===== config.mk =====
export PLATFORM = asap7
export DESIGN_NAME = bus_interface_unit
export DESIGN_NICKNAME = d
export VERILOG_FILES = /design/src/rtl/bus_interface_unit.sv
export SDC_FILE = /design/constraint.sdc
export NUM_CORES = 1
export LEC_CHECK = 0
export BUFFER_PORTS_ARGS = -buffer_cell BUFx3_ASAP7_75t_R
export CAP_MARGIN = 30
export CORE_MARGIN = 3
export CORE_UTILIZATION = 37
export CORNER = BC
export DETAILED_ROUTE_END_ITERATION = 16
export PLACE_DENSITY = 0.7
export SLEW_MARGIN = 20
export SYNTH_ARGS = -nofsm -noshare
export SYNTH_HDL_FRONTEND = slang
export SYNTH_SLANG_ARGS = --single-unit

===== constraint.sdc =====
# times in ps, capacitances in fF
create_clock -name clk -period 200 [get_ports clk]
set_clock_uncertainty 5 [all_clocks]
set_input_delay 40 -clock clk [delete_from_list [all_inputs] [get_ports clk]]
set_output_delay 40 -clock clk [all_outputs]
set_load 5 [all_outputs]

===== src/rtl/bus_interface_unit.sv =====
// bus_interface_unit
//
// Multiplexed external-bus sequencer. It takes one memory transaction at a
// time from the core and plays it out on a narrow pin bus in this order:
// address beats (MSB first), a control beat, and a data beat. The data beat
// supports wait states and has an optional timeout.
//
// Ports
//   clk, rst_n        clock; asynchronous active-low reset
//   req, we, addr,    transaction request; captured only while idle
//   wdata
//   ready_o           high only in IDLE
//   ack, err          one-cycle completion pulse; err marks a data-phase timeout
//   rdata             last byte read successfully (registered)
//   pin_addr          address beat to the pins
//   pin_data_out      control/write data to the pins
//   pin_data_in       read data from the pins
//   pin_oe            per-bit output enable, 1 = drive
//   pin_strobe        high during the data beat
//   pin_rdy           external ready; 0 inserts a wait state
//
// Handshake: a transaction is accepted on any rising edge where req=1 and
// ready_o=1. Otherwise req is ignored and is not queued. ack then pulses once
// for the accepted transaction. If reset occurs mid-transaction, the
// transaction is dropped and no ack is produced.
//
// Every output is a register. Each register is loaded with the value that
// decodes from the next state, so the pins change cleanly on clock edges.
// No input has a combinational path to any output.

module bus_interface_unit #(
  parameter int unsigned ADDR_W  = 16,
  parameter int unsigned PIN_W   = 8,
  parameter int unsigned TIMEOUT = 15
) (
  input  logic              clk,
  input  logic              rst_n,
  input  logic              req,
  input  logic              we,
  input  logic [ADDR_W-1:0] addr,
  input  logic [PIN_W-1:0]  wdata,
  output logic              ready_o,
  output logic              ack,
  output logic              err,
  output logic [PIN_W-1:0]  rdata,
  output logic [PIN_W-1:0]  pin_addr,
  output logic [PIN_W-1:0]  pin_data_out,
  input  logic [PIN_W-1:0]  pin_data_in,
  output logic [PIN_W-1:0]  pin_oe,
  output logic              pin_strobe,
  input  logic              pin_rdy
);

  localparam int unsigned NBEATS = ADDR_W / PIN_W;
  localparam int unsigned BEAT_W = $clog2(NBEATS + 1);
  localparam int unsigned WAIT_W = $clog2(TIMEOUT + 1) + 1;

  typedef enum logic [2:0] {
    S_IDLE = 3'd0,
    S_ADDR = 3'd1,
    S_CTRL = 3'd2,
    S_DATA = 3'd3,
    S_DONE = 3'd4
  } state_e;

  state_e              state_q, state_d;
  logic [BEAT_W-1:0]   beat_q, beat_d;
  logic [WAIT_W-1:0]   wait_q, wait_d;
  // The latched address is shifted left one beat per ADDR cycle. The beat
  // currently on the pins is therefore always the top PIN_W bits.
  logic [ADDR_W-1:0]   addr_sh_q, addr_sh_d;
  logic                we_q, we_d;
  logic [PIN_W-1:0]    wdata_q, wdata_d;
  logic                tout_q, tout_d;

  logic                ready_q, ready_d;
  logic                ack_q, ack_d;
  logic                err_q, err_d;
  logic [PIN_W-1:0]    rdata_q, rdata_d;
  logic [PIN_W-1:0]    pin_addr_q, pin_addr_d;
  logic [PIN_W-1:0]    pin_dout_q, pin_dout_d;
  logic [PIN_W-1:0]    pin_oe_q, pin_oe_d;
  logic                strobe_q, strobe_d;

  always_comb begin
    state_d   = state_q;
    beat_d    = beat_q;
    wait_d    = wait_q;
    addr_sh_d = addr_sh_q;
    we_d      = we_q;
    wdata_d   = wdata_q;
    tout_d    = tout_q;
    rdata_d   = rdata_q;

    case (state_q)
      S_IDLE: begin
        if (req) begin
          addr_sh_d = addr;
          we_d      = we;
          wdata_d   = wdata;
          beat_d    = '0;
          wait_d    = '0;
          tout_d    = 1'b0;
          state_d   = S_ADDR;
        end
      end
      S_ADDR: begin
        if (beat_q == BEAT_W'(NBEATS - 1)) begin
          state_d = S_CTRL;
        end else begin
          beat_d    = beat_q + BEAT_W'(1);
          addr_sh_d = addr_sh_q << PIN_W;
        end
      end
      S_CTRL: state_d = S_DATA;
      S_DATA: begin
        if (pin_rdy) begin
          state_d = S_DONE;
          if (!we_q) rdata_d = pin_data_in;
        end else if ((TIMEOUT != 0) && (wait_q == WAIT_W'(TIMEOUT))) begin
          // wait_q counts the earlier not-ready cycles, so this is the
          // (TIMEOUT+1)-th consecutive not-ready cycle.
          state_d = S_DONE;
          tout_d  = 1'b1;
        end else if (wait_q != '1) begin
          wait_d = wait_q + WAIT_W'(1);
        end
      end
      S_DONE:  state_d = S_IDLE;
      default: state_d = S_IDLE;
    endcase

    // Output registers take the decode of the state being entered.
    ready_d    = (state_d == S_IDLE);
    ack_d      = (state_d == S_DONE);
    err_d      = (state_d == S_DONE) && tout_d;
    strobe_d   = (state_d == S_DATA);
    pin_addr_d = (state_d == S_ADDR) ? addr_sh_d[ADDR_W-1 -: PIN_W] : '0;
    pin_oe_d   = '0;
    pin_dout_d = '0;
    if (state_d == S_CTRL) begin
      pin_oe_d      = '1;
      pin_dout_d[0] = ~we_d;
    end else if ((state_d == S_DATA) && we_d) begin
      pin_oe_d   = '1;
      pin_dout_d = wdata_d;
    end
  end

  always_ff @(posedge clk or negedge rst_n) begin
    if (!rst_n) begin
      state_q    <= S_IDLE;
      beat_q     <= '0;
      wait_q     <= '0;
      addr_sh_q  <= '0;
      we_q       <= 1'b0;
      wdata_q    <= '0;
      tout_q     <= 1'b0;
      ready_q    <= 1'b1;
      ack_q      <= 1'b0;
      err_q      <= 1'b0;
      rdata_q    <= '0;
      pin_addr_q <= '0;
      pin_dout_q <= '0;
      pin_oe_q   <= '0;
      strobe_q   <= 1'b0;
    end else begin
      state_q    <= state_d;
      beat_q     <= beat_d;
      wait_q     <= wait_d;
      addr_sh_q  <= addr_sh_d;
      we_q       <= we_d;
      wdata_q    <= wdata_d;
      tout_q     <= tout_d;
      ready_q    <= ready_d;
      ack_q      <= ack_d;
      err_q      <= err_d;
      rdata_q    <= rdata_d;
      pin_addr_q <= pin_addr_d;
      pin_dout_q <= pin_dout_d;
      pin_oe_q   <= pin_oe_d;
      strobe_q   <= strobe_d;
    end
  end

  assign ready_o      = ready_q;
  assign ack          = ack_q;
  assign err          = err_q;
  assign rdata        = rdata_q;
  assign pin_addr     = pin_addr_q;
  assign pin_data_out = pin_dout_q;
  assign pin_oe       = pin_oe_q;
  assign pin_strobe   = strobe_q;

endmodule


======== Word-level counts from Yosys, hierarchy flattened ========
Index checks and enable logic that the tools add are counted.
Widths: inputs -> output; s select.
operators by class
  add/subtract/negate cells ............... 2
  equal/unequal tests ..................... 15
  mux-type cells .......................... 30
  bitwise operators ....................... 2
  reductions and logical operators ........ 9
operators with widths
  cell                 count
  $mux 8               6
  $mux 16              2
  $pmux 16 s2          1
  $mux 5               4
  $eq 3x2->1 const B   4
  $mux 3               4
  $pmux 3 s4           1
  $ne 2x2->1 const B   5
  $pmux 5 s2           1
  $mux 7               1
  $eq 3x1->1 const B   2
  $logic_not 3->1      2
  $mux 1               6
  $reduce_and 3->1     2
  $add 5x1->5 const B  1
  $eq 5x4->1 const B   1
  $ne 5x5->1 const B   1
  $reduce_and 5->1     1
  $mux 2               2
  $pmux 2 s2           1
  $reduce_bool 2->1    2
  $eq 3x3->1 const B   1
  $add 2x1->2 const B  1
  $eq 2x1->1 const B   1
  3 further kinds      5
word-level totals
  bits in registers ....................... 72
  input bits .............................. 37
  logic and storage cells ................. 74

======== Logic depth before layout (Yosys ltp) ========
Gate-level depths: netlist (run 1).
  depth after elaboration ................. 8
  mapped depth ............................ 6
  gate-level depth less buffers ........... 4

======== Least setup slack after synthesis (run 1) ========
No wires, ideal clock.
  path kind ............................... register to register
  start ................................... register ack (netlist name)
  end ..................................... register rdata_q[6], in the netlist rdata[6]
  setup time .............................. 14.6 ps
  data arrival time ....................... 175.5 ps
  path slack .............................. 4.9 ps
  cell stages (with the launch flop) ...... 7
  path buffers ............................ 2
  period minus slack after synthesis ...... 195.1 ps
  cell sequence ........................... DFFASRHQNx1 INVx1 OR5x1 BUFx3 BUFx3 NAND2x1 OA21x2
RTL lines
  item                  RTL line  source
  end signal, assigned  178       rdata_q <= rdata_d;
  end, declared         79        logic [PIN_W-1:0] rdata_q, rdata_d;

======== Worst setup path after layout (run 1) ========
  start ................................... register ack_q, in the netlist ack
  end ..................................... output port ack
RTL lines
  item                    RTL line  source
  start, declared         77        logic ack_q, ack_d;
  start signal, assigned  176       ack_q <= ack_d;
  end, declared           43        output logic ack,
No word-level cell between the ends.

==> summary.txt, run 1 <==
Clocking
  – Htree depth: 2
  – Clk Tree Root Cell: BUFx2
  – Postcts setup bufs: 0
  – Post-CTS Resized: 0
  – Hold buffer count at CTS: 21
  – # clock sinks: 56
  – Bufs on Longest Clock Path: 2
  – Worst skew pair latency: 43 ps
  – CTS clk-pin slew, worst paths: 34 ps
  – CTS tree: built
  – Num CTS Buffers: 5

Setup path
  – WS Path Type: flip-flop to primary output
  – CP Max Fanout: 5
  – Critical Path AT: 141 ps
  – R2r endpoint: pin_data_out[7]$_DFF_PN0_
  – CP Data Required Time: 155 ps
  – Worst R2R Setup Slack: 15 ps
  – Number of cells on the worst reg-to-reg path: 5
  – Startpoint types: flip-flop
  – Nature of the critical path endpoint: primary output
  – Reg2Reg Launch Point: state_q[1]$_DFF_PN0_

Yosys
  – Area share of the largest cell type after synthesis: 60.4%
  – Synth Instances: 223
  – Post-synthesis compound-gate area fraction: 15.8%
  – Synth Register Bits: 56
  – Area contributors post-synth: DFFASRHQNx1, AO22x1, INVx1
  – Main combinational cell family by area after synthesis: compound AO/OA/AOI/OAI gates
  – Async SR Flop Fraction: 100%
  – Syn. warnings: 1
  – Mapped cell area: 35.2 sq um
  – Synth cell types: 27
  – Sequential share of the synthesized area: 60.4%
  – Post-synth top area cell: DFFASRHQNx1
  – Simple-Gate Fraction of Synth Area: 13.5%
  – Syn avg cell area: 0.158 sq um
  – Primary FF master, synth: DFFASRHQNx1
  – XOR/XNOR share of the synthesized area: 0%
  – Adder-cell share of the synthesized area: 0%

Floorplanning
  – Row count: 35
  – Core Area: 91.9 sq um
  – Die width: 15.7 um
  – Height of the die: 15.7 um
  – Die area: 248 sq um
  – Ports: 73
  – Starting Density: 38.3%

STA
  – Final Cycle Share: 93.2%
  – Final min period: 186 ps
  – Slew @ Worst Pin: 86.5 ps
  – Final setup viols: 0
  – Final Hold Viols: 0
  – Unrepaired setup endpoints after global routing: false
  – Final Max Slew Viols: 0
  – Peak Freq: 5.37 GHz
  – Hold_ws: 3.29 ps
  – PnR worst setup slack: 13.7 ps
  – Slew headroom: 73.0%
  – Total negative slack: 0 ps

Place
  – I/O Buffers: 72
  – Routability Congestion: 0.530
  – Place WS: 20.2 ps
  – DPL Wire Length: 604 um

Global route
  – Vias in the first global route: 2234
  – Grt ovf: 0
  – Aggregate global-route resource usage: 3.71%
  – First-pass GRT wire length: 1180 um
  – Largest net degree at the start of global routing: 37

Run status
  – Status: complete, no violations

Finish
  – Diodes inserted: 0
  – Area of the multi-input gates: 10.3 sq um
  – Filler Cell Count: 486
  – Seq. cell area: 21.2 sq um
  – Core Util, Final: 52.0%
  – Nets: 412
  – Share of post-route cells with drive strength above 1: 38.3%
  – Synthesis-to-layout area growth: 35.8%

Worst hold path
  – Hold_sp: pin_data_in[2]
  – Hold Path Depth: 2
  – Hold Path Class: primary input to flip-flop
  – Hold EP: rdata[2]$_DFFE_PN0P_

Drt
  – DR pass1 iterations: 4
  – Remaining DRCs: 0
  – Drt wl/cell: 1.69 um
  – Vias: 2387
  – DRT antenna net count: 0
  – Via density: 5.35
  – Iteration-0 DRC Markers: 59
  – Final wirelength: 752 um

Flow run
  – Max Cap Viol: 0

Power and ir drop
  – Static Leak: 21.1 nW
  – Max rail drop VDD: 9720 uV
  – Pwr dens: 36600 mW/mm^2
-- critical path, stage by stage, from the launching register on --
cell         delay [ps]
DFFASRHQNx1          56
INVx1                21
BUFx3                21
-- report_power, final --
part	switching, mW	internal (mW)
Clock	0.129	0.0484
Combinational	0.489	0.406
Sequential	0.0783	0.597
Total	0.696	1.05
-- area by class of cell --
class / count / share of cell area [%]
Tie cell: 56 / 5.13
Multi-Input combinational cell: 100 / 21.6
Tap cell: 70 / 4.27
Sequential cell: 56 / 44.5
Clock inverter: 2 / 0.366
Inverter: 50 / 4.58
Timing Repair Buffer: 106 / 18.7
Clock buffer: 6 / 0.916
-- state kept, by name (all words and copies together), names as in the netlist --
register / count
tout_q: 1
pin_data_out: 8
beat_q: 2
wdata_q: 8
err: 1
addr_sh_q: 8
ack: 1
rdata: 8
state_q: 2
ready_o: 1
wait_q: 5
we_q: 1
pin_addr: 8
pin_strobe: 1
pin_oe: 1
-- metrics by stage --
| stage | area [sq um] | power, mW | instances |
|---|---|---|---|
| floorplan | 37.6 | 1.36 | 278 |
| global placement | 45.2 | 1.58 | 411 |
| detailed placement | 45.2 | 1.59 | 411 |
| CTS | 47.3 | 1.77 | 440 |
| global route | 47.7 | 1.82 | 446 |
| finish | 47.7 | 1.75 | 446 |
-- layer usage --
metal | track usage (%) | wire length (um) | up-vias
M1 | - | - | 950
M2 | 7.31 | 258 | 1259
M3 | 6.23 | 305 | 143
M4 | 3.18 | 127 | 35
M5 | 1.80 | 60 | 0
M6 | 0 | 0 | 0
M7 | 0 | 0 | -
-- cells in the final DEF (no fill, tap or decap), drive strengths merged --
cell       count
BUF          112
AND2           7
OR5            2
INV           52
OA21          12
AND4           2
AO21           8
OR4            4
OAI22          1
OAI21          2
AND5           1
AOI21          2
AOI211         1
AND3           2
OR2            5
NAND2         12
TIEHI         56
DFFASRHQN     56
AO22          18
NOR2          11
OR3            6
OA211          4
-- worst max path at each step --
stage / depth (start not counted) / startpoint / slack (ps) / endpoint
detailed placement: 4 / wait_q[0]$_DFFE_PN0P_ / 20 / pin_data_out[7]$_DFF_PN0_
finish: 2 / ack$_DFF_PN0_ / 14 / ack
global placement: 4 / wait_q[0]$_DFFE_PN0P_ / 23 / pin_data_out[7]$_DFF_PN0_
floorplan: 6 / ack$_DFF_PN0_ / 5 / rdata[6]$_DFFE_PN0P_
CTS: 2 / ack$_DFF_PN0_ / 12 / ack
global route: 2 / ack$_DFF_PN0_ / 4 / ack
-- cell families after synthesis --
group	Yosys count
AOI/OAI and AO/OA	48
buffers and inverters	66
DFF	56
other	1
and+or+nand+nor	52
-- Yosys cell counts, types with 2 or more instances --
cell type    count
DFFASRHQNx1     56
INVx1           50
AO22x1          17
NAND2x1         12
OA21x2          12
NOR2x1          11
BUFx2            9
AO21x1           8
AND2x2           7
OR3x1            6
OR2x2            5
BUFx3            4
OA211x2          4
OR4x1            4
AND3x1           2
AOI21x1          2
BUFx6f           2
OAI21x1          2
OR5x1            2
Power figures use the tool's default switching activity.
==> inputs of run 2 (changes only) <==
HOLD_SLACK_MARGIN = 15.0   (was unset)
==> run 2 against run 1 <==
First-iteration DRC count up 36%. Maximum frequency down 0.14%. Total power up 1.2%. Setup slack worse by 0.26 ps. Sequential power about the same. Die area unchanged. Combinational power up 2%. Final area up 6.4%. Wire length up 4.9%. Register-to-register slack about the same. Critical endpoint unchanged.
==> summary.txt, run 2 (synthesis results as in run 1) <==
Run status
  – Status: complete, no violations (unchanged)

STA
  – Final Max Slew Viols: 0 (unchanged)
  – Unrepaired setup endpoints after global routing: false (unchanged)
  – Final Cycle Share: 93.3% (was 93.2%)
  – PnR worst setup slack: 13.4 ps (was 13.7 ps)
  – Total negative slack: 0 ps (unchanged)
  – Slew headroom: 68.5% (was 73.0%)
  – Final Hold Viols: 0 (unchanged)
  – Final setup viols: 0 (unchanged)
  – Slew @ Worst Pin: 101 ps (was 86.5 ps)
  – Hold_ws: 17.1 ps (was 3.29 ps)
  – Final min period: 187 ps (was 186 ps)
  – Peak Freq: 5.36 GHz (was 5.37 GHz)

Clocking
  – Htree depth: 2 (unchanged)
  – Postcts setup bufs: 0 (unchanged)
  – Post-CTS Resized: 0 (unchanged)
  – Clk Tree Root Cell: BUFx2 (unchanged)
  – Bufs on Longest Clock Path: 2 (unchanged)
  – CTS tree: built (unchanged)
  – # clock sinks: 56 (unchanged)
  – Hold buffer count at CTS: 68 (was 21)
  – CTS clk-pin slew, worst paths: 34 ps (about the same)
  – Num CTS Buffers: 5 (unchanged)
  – Worst skew pair latency: 43 ps (about the same)

Finish
  – Share of post-route cells with drive strength above 1: 44.5% (was 38.3%)
  – Diodes inserted: 0 (unchanged)
  – Commonest non-fill, non-tap cell in the layout: BUFx3 (unchanged)
  – Finished Cell Area: 50.8 sq um (was 47.7 sq um)
  – Core Util, Final: 55.3% (was 52.0%)
  – Cell Count, Final, Fillers Out: 488 (was 446)
  – Commonest non-fill, non-tap cells in the layout: BUFx3, BUFx2, DFFASRHQNx1, TIEHIx1, INVx1 (was BUFx3, DFFASRHQNx1, TIEHIx1)
  – Nets: 454 (was 412)
  – Synthesis-to-layout area growth: 44.5% (was 35.8%)

Power and ir drop
  – Power Total: 1.77 mW (was 1.75 mW)
  – Static Leak: 22.9 nW (was 21.1 nW)
  – Max rail drop VDD: 9750 uV (was 9720 uV)
  – Pwr dens: 34800 mW/mm^2 (was 36600 mW/mm^2)

Floorplanning
  – Die width: 15.7 um (unchanged)
  – Starting Density: 38.3% (unchanged)
  – Ports: 73 (unchanged)
  – Row count: 35 (unchanged)
  – Core Area: 91.9 sq um (unchanged)
  – Height of the die: 15.7 um (unchanged)
  – Die area: 248 sq um (unchanged)

Place
  – I/O Buffers: 72 (unchanged)
  – Dpl cell area: 45.2 sq um (unchanged)
  – Routability Congestion: 0.530 (unchanged)
  – DPL Wire Length: 604 um (unchanged)
  – # placed instances: 411 (unchanged)
  – Place WS: 20.2 ps (unchanged)

Drt
  – DR pass1 iterations: 4 (unchanged)
  – Via density: 5.31 (was 5.35)
  – Drt wl/cell: 1.62 um (was 1.69 um)
  – Remaining DRCs: 0 (unchanged)
  – Iteration-0 DRC Markers: 80 (was 59)
  – Final wirelength: 789 um (was 752 um)
  – Vias: 2589 (was 2387)
  – DRT antenna net count: 0 (unchanged)

Flow run
  – Max Cap Viol: 0 (unchanged)

Global route
  – First-pass GRT wire length: 1270 um (was 1180 um)
  – Grt ovf: 0 (unchanged)
  – Vias in the first global route: 2504 (was 2234)
  – Aggregate global-route resource usage: 3.96% (was 3.71%)
  – Largest net degree at the start of global routing: 37 (unchanged)

Setup path
  – Max incr delay on CP: 56 ps (about the same)
  – Reg2Reg Launch Point: state_q[1]$_DFF_PN0_ (unchanged)
  – Nature of the critical path endpoint: primary output (unchanged)
  – R2r endpoint: pin_data_out[7]$_DFF_PN0_ (unchanged)
  – Critical Path AT: 142 ps (was 141 ps)
  – CP Data Required Time: 155 ps (about the same)
  – Number of cells on the worst reg-to-reg path: 5 (unchanged)
  – CP Max Fanout: 5 (unchanged)
  – Startpoint types: flip-flop (unchanged)
  – CP max stage cell: DFFASRHQNx1 (unchanged)
  – WS Path Type: flip-flop to primary output (unchanged)
  – Worst R2R Setup Slack: 15 ps (about the same)
  – Crit-path cells: INVx1, BUFx3 (unchanged)

Worst hold path
  – Hold Path Class: primary input to asynchronous set/reset pin (was primary input to flip-flop)
==> run 2: cell types whose count changed in the layout (fill, tap and decap cells not counted), sizes merged <==
cell  before  now
BUF      112  154
==> run 2: worst max-delay path by stage <==
stage / end / start / cells past startpoint
after floorplan: rdata[6]$_DFFE_PN0P_ / ack$_DFF_PN0_ / 6
after global placement: pin_data_out[7]$_DFF_PN0_ / wait_q[0]$_DFFE_PN0P_ / 4
after detailed placement: pin_data_out[7]$_DFF_PN0_ / wait_q[0]$_DFFE_PN0P_ / 4
after CTS: ack / ack$_DFF_PN0_ / 2
after global routing: ack / ack$_DFF_PN0_ / 2
final: ack / ack$_DFF_PN0_ / 2
==> run 2: layout make-up <==
cell class / count / area [sq um]
Multi-Input combinational cell: 100 / 10.3
Clock inverter: 2 / 0.175
Fill cell: 492 / 41.0
Timing Repair Buffer: 148 / 12.0
Sequential cell: 56 / 21.2
Tie cell: 56 / 2.45
Inverter: 50 / 2.19
Clock buffer: 6 / 0.437
Tap cell: 70 / 2.04
==> run 2: critical path, delay by kind of cell (launching register included) <==
family | cells | cell delay [ps]
buf+inv | 2 | 42
flops | 1 | 56
==> run 2: power by group <==
part | switching, mW | internal, mW
logic | 0.494 | 0.420
clock network | 0.130 | 0.0484
registers | 0.0784 | 0.597
total | 0.703 | 1.07
==> run 2: per-layer routing <==
layer | wire, um | vias to the layer above | GRT usage, % | share of wire (%)
M4 | 129 | 33 | 3.09 | 16
M3 | 334 | 159 | 7.06 | 42
M5 | 56 | 0 | 1.77 | 7.1
M6 | 0 | 0 | 0 | 0
M7 | 0 | - | 0 | 0
M2 | 268 | 1363 | 7.69 | 34
M1 | - | 1034 | - | -
==> inputs of run 3 (changes only) <==
--- a/config.mk
+++ b/config.mk
@@ -9,11 +9,12 @@
 export CAP_MARGIN = 30
 export CORE_MARGIN = 3
-export CORE_UTILIZATION = 37
+export CORE_UTILIZATION = 40
 export CORNER = BC
 export DETAILED_ROUTE_END_ITERATION = 16
 export HOLD_SLACK_MARGIN = 15.0
-export PLACE_DENSITY = 0.7
+export PLACE_DENSITY = 0.73
 export SLEW_MARGIN = 20
 export SYNTH_ARGS = -nofsm -noshare
 export SYNTH_HDL_FRONTEND = slang
 export SYNTH_SLANG_ARGS = --single-unit
+export TNS_END_PERCENT = 5
==> constraint.sdc (replaced) <==
# times in ps, capacitances in fF
create_clock -name clk -period 200 [get_ports clk]
set_clock_uncertainty 5 [all_clocks]
set_input_delay 20 -clock clk [delete_from_list [all_inputs] [get_ports clk]]
set_output_delay 20 -clock clk [all_outputs]
set_load 5 [all_outputs]
==> run 3 against run 2 <==
Sequential share of layout area shrank 3.8 points. Non-clock buffer count grew 65. First-iteration DRC count shrank 13%. Via count grew 11%. Global-route usage grew 0.32 points. Largest cell class unchanged. Highest routed layer unchanged.
==> summary.txt, run 3 (synthesis results as in run 1) <==
Finish
  – Commonest non-fill, non-tap cells in the layout: BUFx2, BUFx3, DFFASRHQNx1, TIEHIx1, INVx1 (was BUFx3, BUFx2, DFFASRHQNx1, TIEHIx1, INVx1)
  – Seq. cell area: 21.2 sq um (unchanged)
  – Finished Cell Area: 55.9 sq um (was 50.8 sq um)
  – Cell Count, Final, Fillers Out: 549 (was 488)
  – Filler Cell Count: 419 (was 492)
  – Area of the multi-input gates: 10.4 sq um (was 10.3 sq um)
  – Nets: 519 (was 454)
  – Synthesis-to-layout area growth: 59.0% (was 44.5%)
  – Commonest non-fill, non-tap cell in the layout: BUFx2 (was BUFx3)
  – Share of post-route cells with drive strength above 1: 52.2% (was 44.5%)
  – Diodes inserted: 0 (unchanged)

STA
  – Peak Freq: 5.13 GHz (was 5.36 GHz)
  – Final min period: 195 ps (was 187 ps)
  – Final Max Slew Viols: 0 (unchanged)
  – Unrepaired setup endpoints after global routing: false (unchanged)
  – Final setup viols: 0 (unchanged)
  – Slew headroom: 61.7% (was 68.5%)
  – Final Cycle Share: 97.5% (was 93.3%)
  – Slew @ Worst Pin: 123 ps (was 101 ps)
  – Total negative slack: 0 ps (unchanged)
  – PnR worst setup slack: 5.01 ps (was 13.4 ps)
  – Final Hold Viols: 0 (unchanged)

Floorplanning
  – Core Area: 83.2 sq um (was 91.9 sq um)
  – Die area: 236 sq um (was 248 sq um)
  – Ports: 73 (unchanged)
  – Row count: 33 (was 35)
  – Height of the die: 15.4 um (was 15.7 um)
  – Starting Density: 42.2% (was 38.3%)
  – Die width: 15.4 um (was 15.7 um)

Drt
  – Vias: 2883 (was 2589)
  – Remaining DRCs: 0 (unchanged)
  – DR pass1 iterations: 2 (was 4)
  – Routed M3 length: 420 um (was 334 um)
  – Final wirelength: 882 um (was 789 um)
  – WL M4: 113 um (was 129 um)
  – Drt wl/cell: 1.61 um (was 1.62 um)
  – M2 WL: 279 um (was 268 um)
  – Via density: 5.25 (was 5.31)
  – DRT antenna net count: 0 (unchanged)
  – Iteration-0 DRC Markers: 70 (was 80)

Worst hold path
  – Hold Path Class: primary input to flip-flop (was primary input to asynchronous set/reset pin)
  – Hold_sp: addr[6]

Setup path
  – Worst R2R Setup Slack: 5 ps (was 15 ps)
  – CP Data Required Time: 227 ps (was 155 ps)
  – Nature of the critical path endpoint: flip-flop (was primary output)
  – CP Max Fanout: 16 (was 5)
  – Critical Path AT: 222 ps (was 142 ps)
  – Start point of the critical path: ack$_DFF_PN0_ (unchanged)
  – Reg2Reg Launch Point: ack$_DFF_PN0_ (was state_q[1]$_DFF_PN0_)
  – Worst Setup EP: rdata[2]$_DFFE_PN0P_ (was ack)
  – Number of cells on the worst reg-to-reg path: 6 (was 5)
  – Startpoint types: flip-flop (unchanged)
  – R2r endpoint: rdata[2]$_DFFE_PN0P_ (was pin_data_out[7]$_DFF_PN0_)
  – WS Path Type: flip-flop to flip-flop (was flip-flop to primary output)

Clocking
  – # clock sinks: 56 (unchanged)
  – Htree depth: 2 (unchanged)
  – CTS tree: built (unchanged)
  – Postcts setup bufs: 0 (unchanged)
  – Num CTS Buffers: 5 (unchanged)
  – Clk Tree Root Cell: BUFx2 (unchanged)
  – Worst skew pair latency: 45 ps (was 43 ps)
  – CTS clk-pin slew, worst paths: 39 ps (was 34 ps)
  – Bufs on Longest Clock Path: 2 (unchanged)

Flow run
  – Max Cap Viol: 0 (unchanged)

Place
  – Routability Congestion: 0.527 (was 0.530)
  – Place WS: 21.1 ps (was 20.2 ps)
  – Dpl cell area: 45.0 sq um (was 45.2 sq um)
  – DPL Wire Length: 611 um (was 604 um)
  – # placed instances: 406 (was 411)
  – I/O Buffers: 72 (unchanged)

Global route
  – Largest net degree at the start of global routing: 37 (unchanged)
  – First-pass GRT wire length: 1280 um (was 1270 um)
  – Aggregate global-route resource usage: 4.28% (was 3.96%)
  – Vias in the first global route: 2671 (was 2504)
  – Grt ovf: 0 (unchanged)

Power and ir drop
  – Max rail drop VDD: 10000 uV (was 9750 uV)
  – Pwr dens: 35200 mW/mm^2 (was 34800 mW/mm^2)
  – Power Total: 1.97 mW (was 1.77 mW)
  – Static Leak: 26.4 nW (was 22.9 nW)

Run status
  – Status: complete, no violations (unchanged)
==> run 3: cell count changes in the layout (fill, tap and decap cells not counted), sizes merged <==
cell,delta
BUF,+65
CKINVDC,+1
INV,-1
==> run 3: repair_timing <==
action / CTS / global route
hold endpoints to repair: 104 / 39
hold buffers: 101 / 34
endpoints found under the setup margin: 0 / 7
gates resized for setup: 0 / 1
==> run 3: final cells by class <==
type                            count  share of cell area [%]
Tie cell                           56                    4.38
Multi-Input combinational cell    100                    18.5
Tap cell                           66                    3.44
Sequential cell                    56                    38.0
Timing Repair Buffer              213                    30.0
Clock buffer                        6                    1.07
Clock inverter                      2                   0.730
Inverter                           50                    3.91
==> run 3: worst min-delay path by stage <==
stage                          endpoint  cells after the start  slack, ps
3_3_place_gp      wait_q[1]$_DFFE_PN0P_                      1         29
2_1_floorplan         ready_o$_DFF_PN1_                      0        -11
5_1_grt           pin_addr[4]$_DFF_PN0_                      5         15
3_5_place_dp   addr_sh_q[5]$_DFFE_PN0P_                      2         30
4_1_cts                   ack$_DFF_PN0_                      3        -16
6_report       addr_sh_q[6]$_DFFE_PN0P_                      5         15
==> run 3: where the power goes <==
group	total, mW	internal [mW]	switching, mW
Clock	0.221	0.0783	0.142
Sequential	0.678	0.598	0.0807
Combinational	1.07	0.535	0.533
Total	1.97	1.21	0.756
==> run 3: per-layer routing <==
metal  vias to the layer above  track usage [%]  part of all wire (%)
M7                           -                0                     0
M6                           0                0                     0
M5                           0             2.44                   7.8
M4                          46             2.87                    13
M3                         148             8.24                    48
M2                        1525             7.56                    32
M1                        1164                -                     -
==> run 3: stage by stage <==
stage / hold WS (ps) / utilization [%]
global route: 14.9 / 67.2
floorplan: -10.8 / -
detailed placement: 29.8 / 54.1
CTS: -15.7 / 64.1
finish: 14.5 / 67.2
global placement: 29.3 / 54.1
==> run 3: worst max-delay path, cell delays in order, from the launching register on <==
cell	delay, ps
DFFASRHQNx1	56
INVx1	19
OR5x1	33
BUFx3	25
NAND2x1	12
OA21x2	17
BUFx2	13
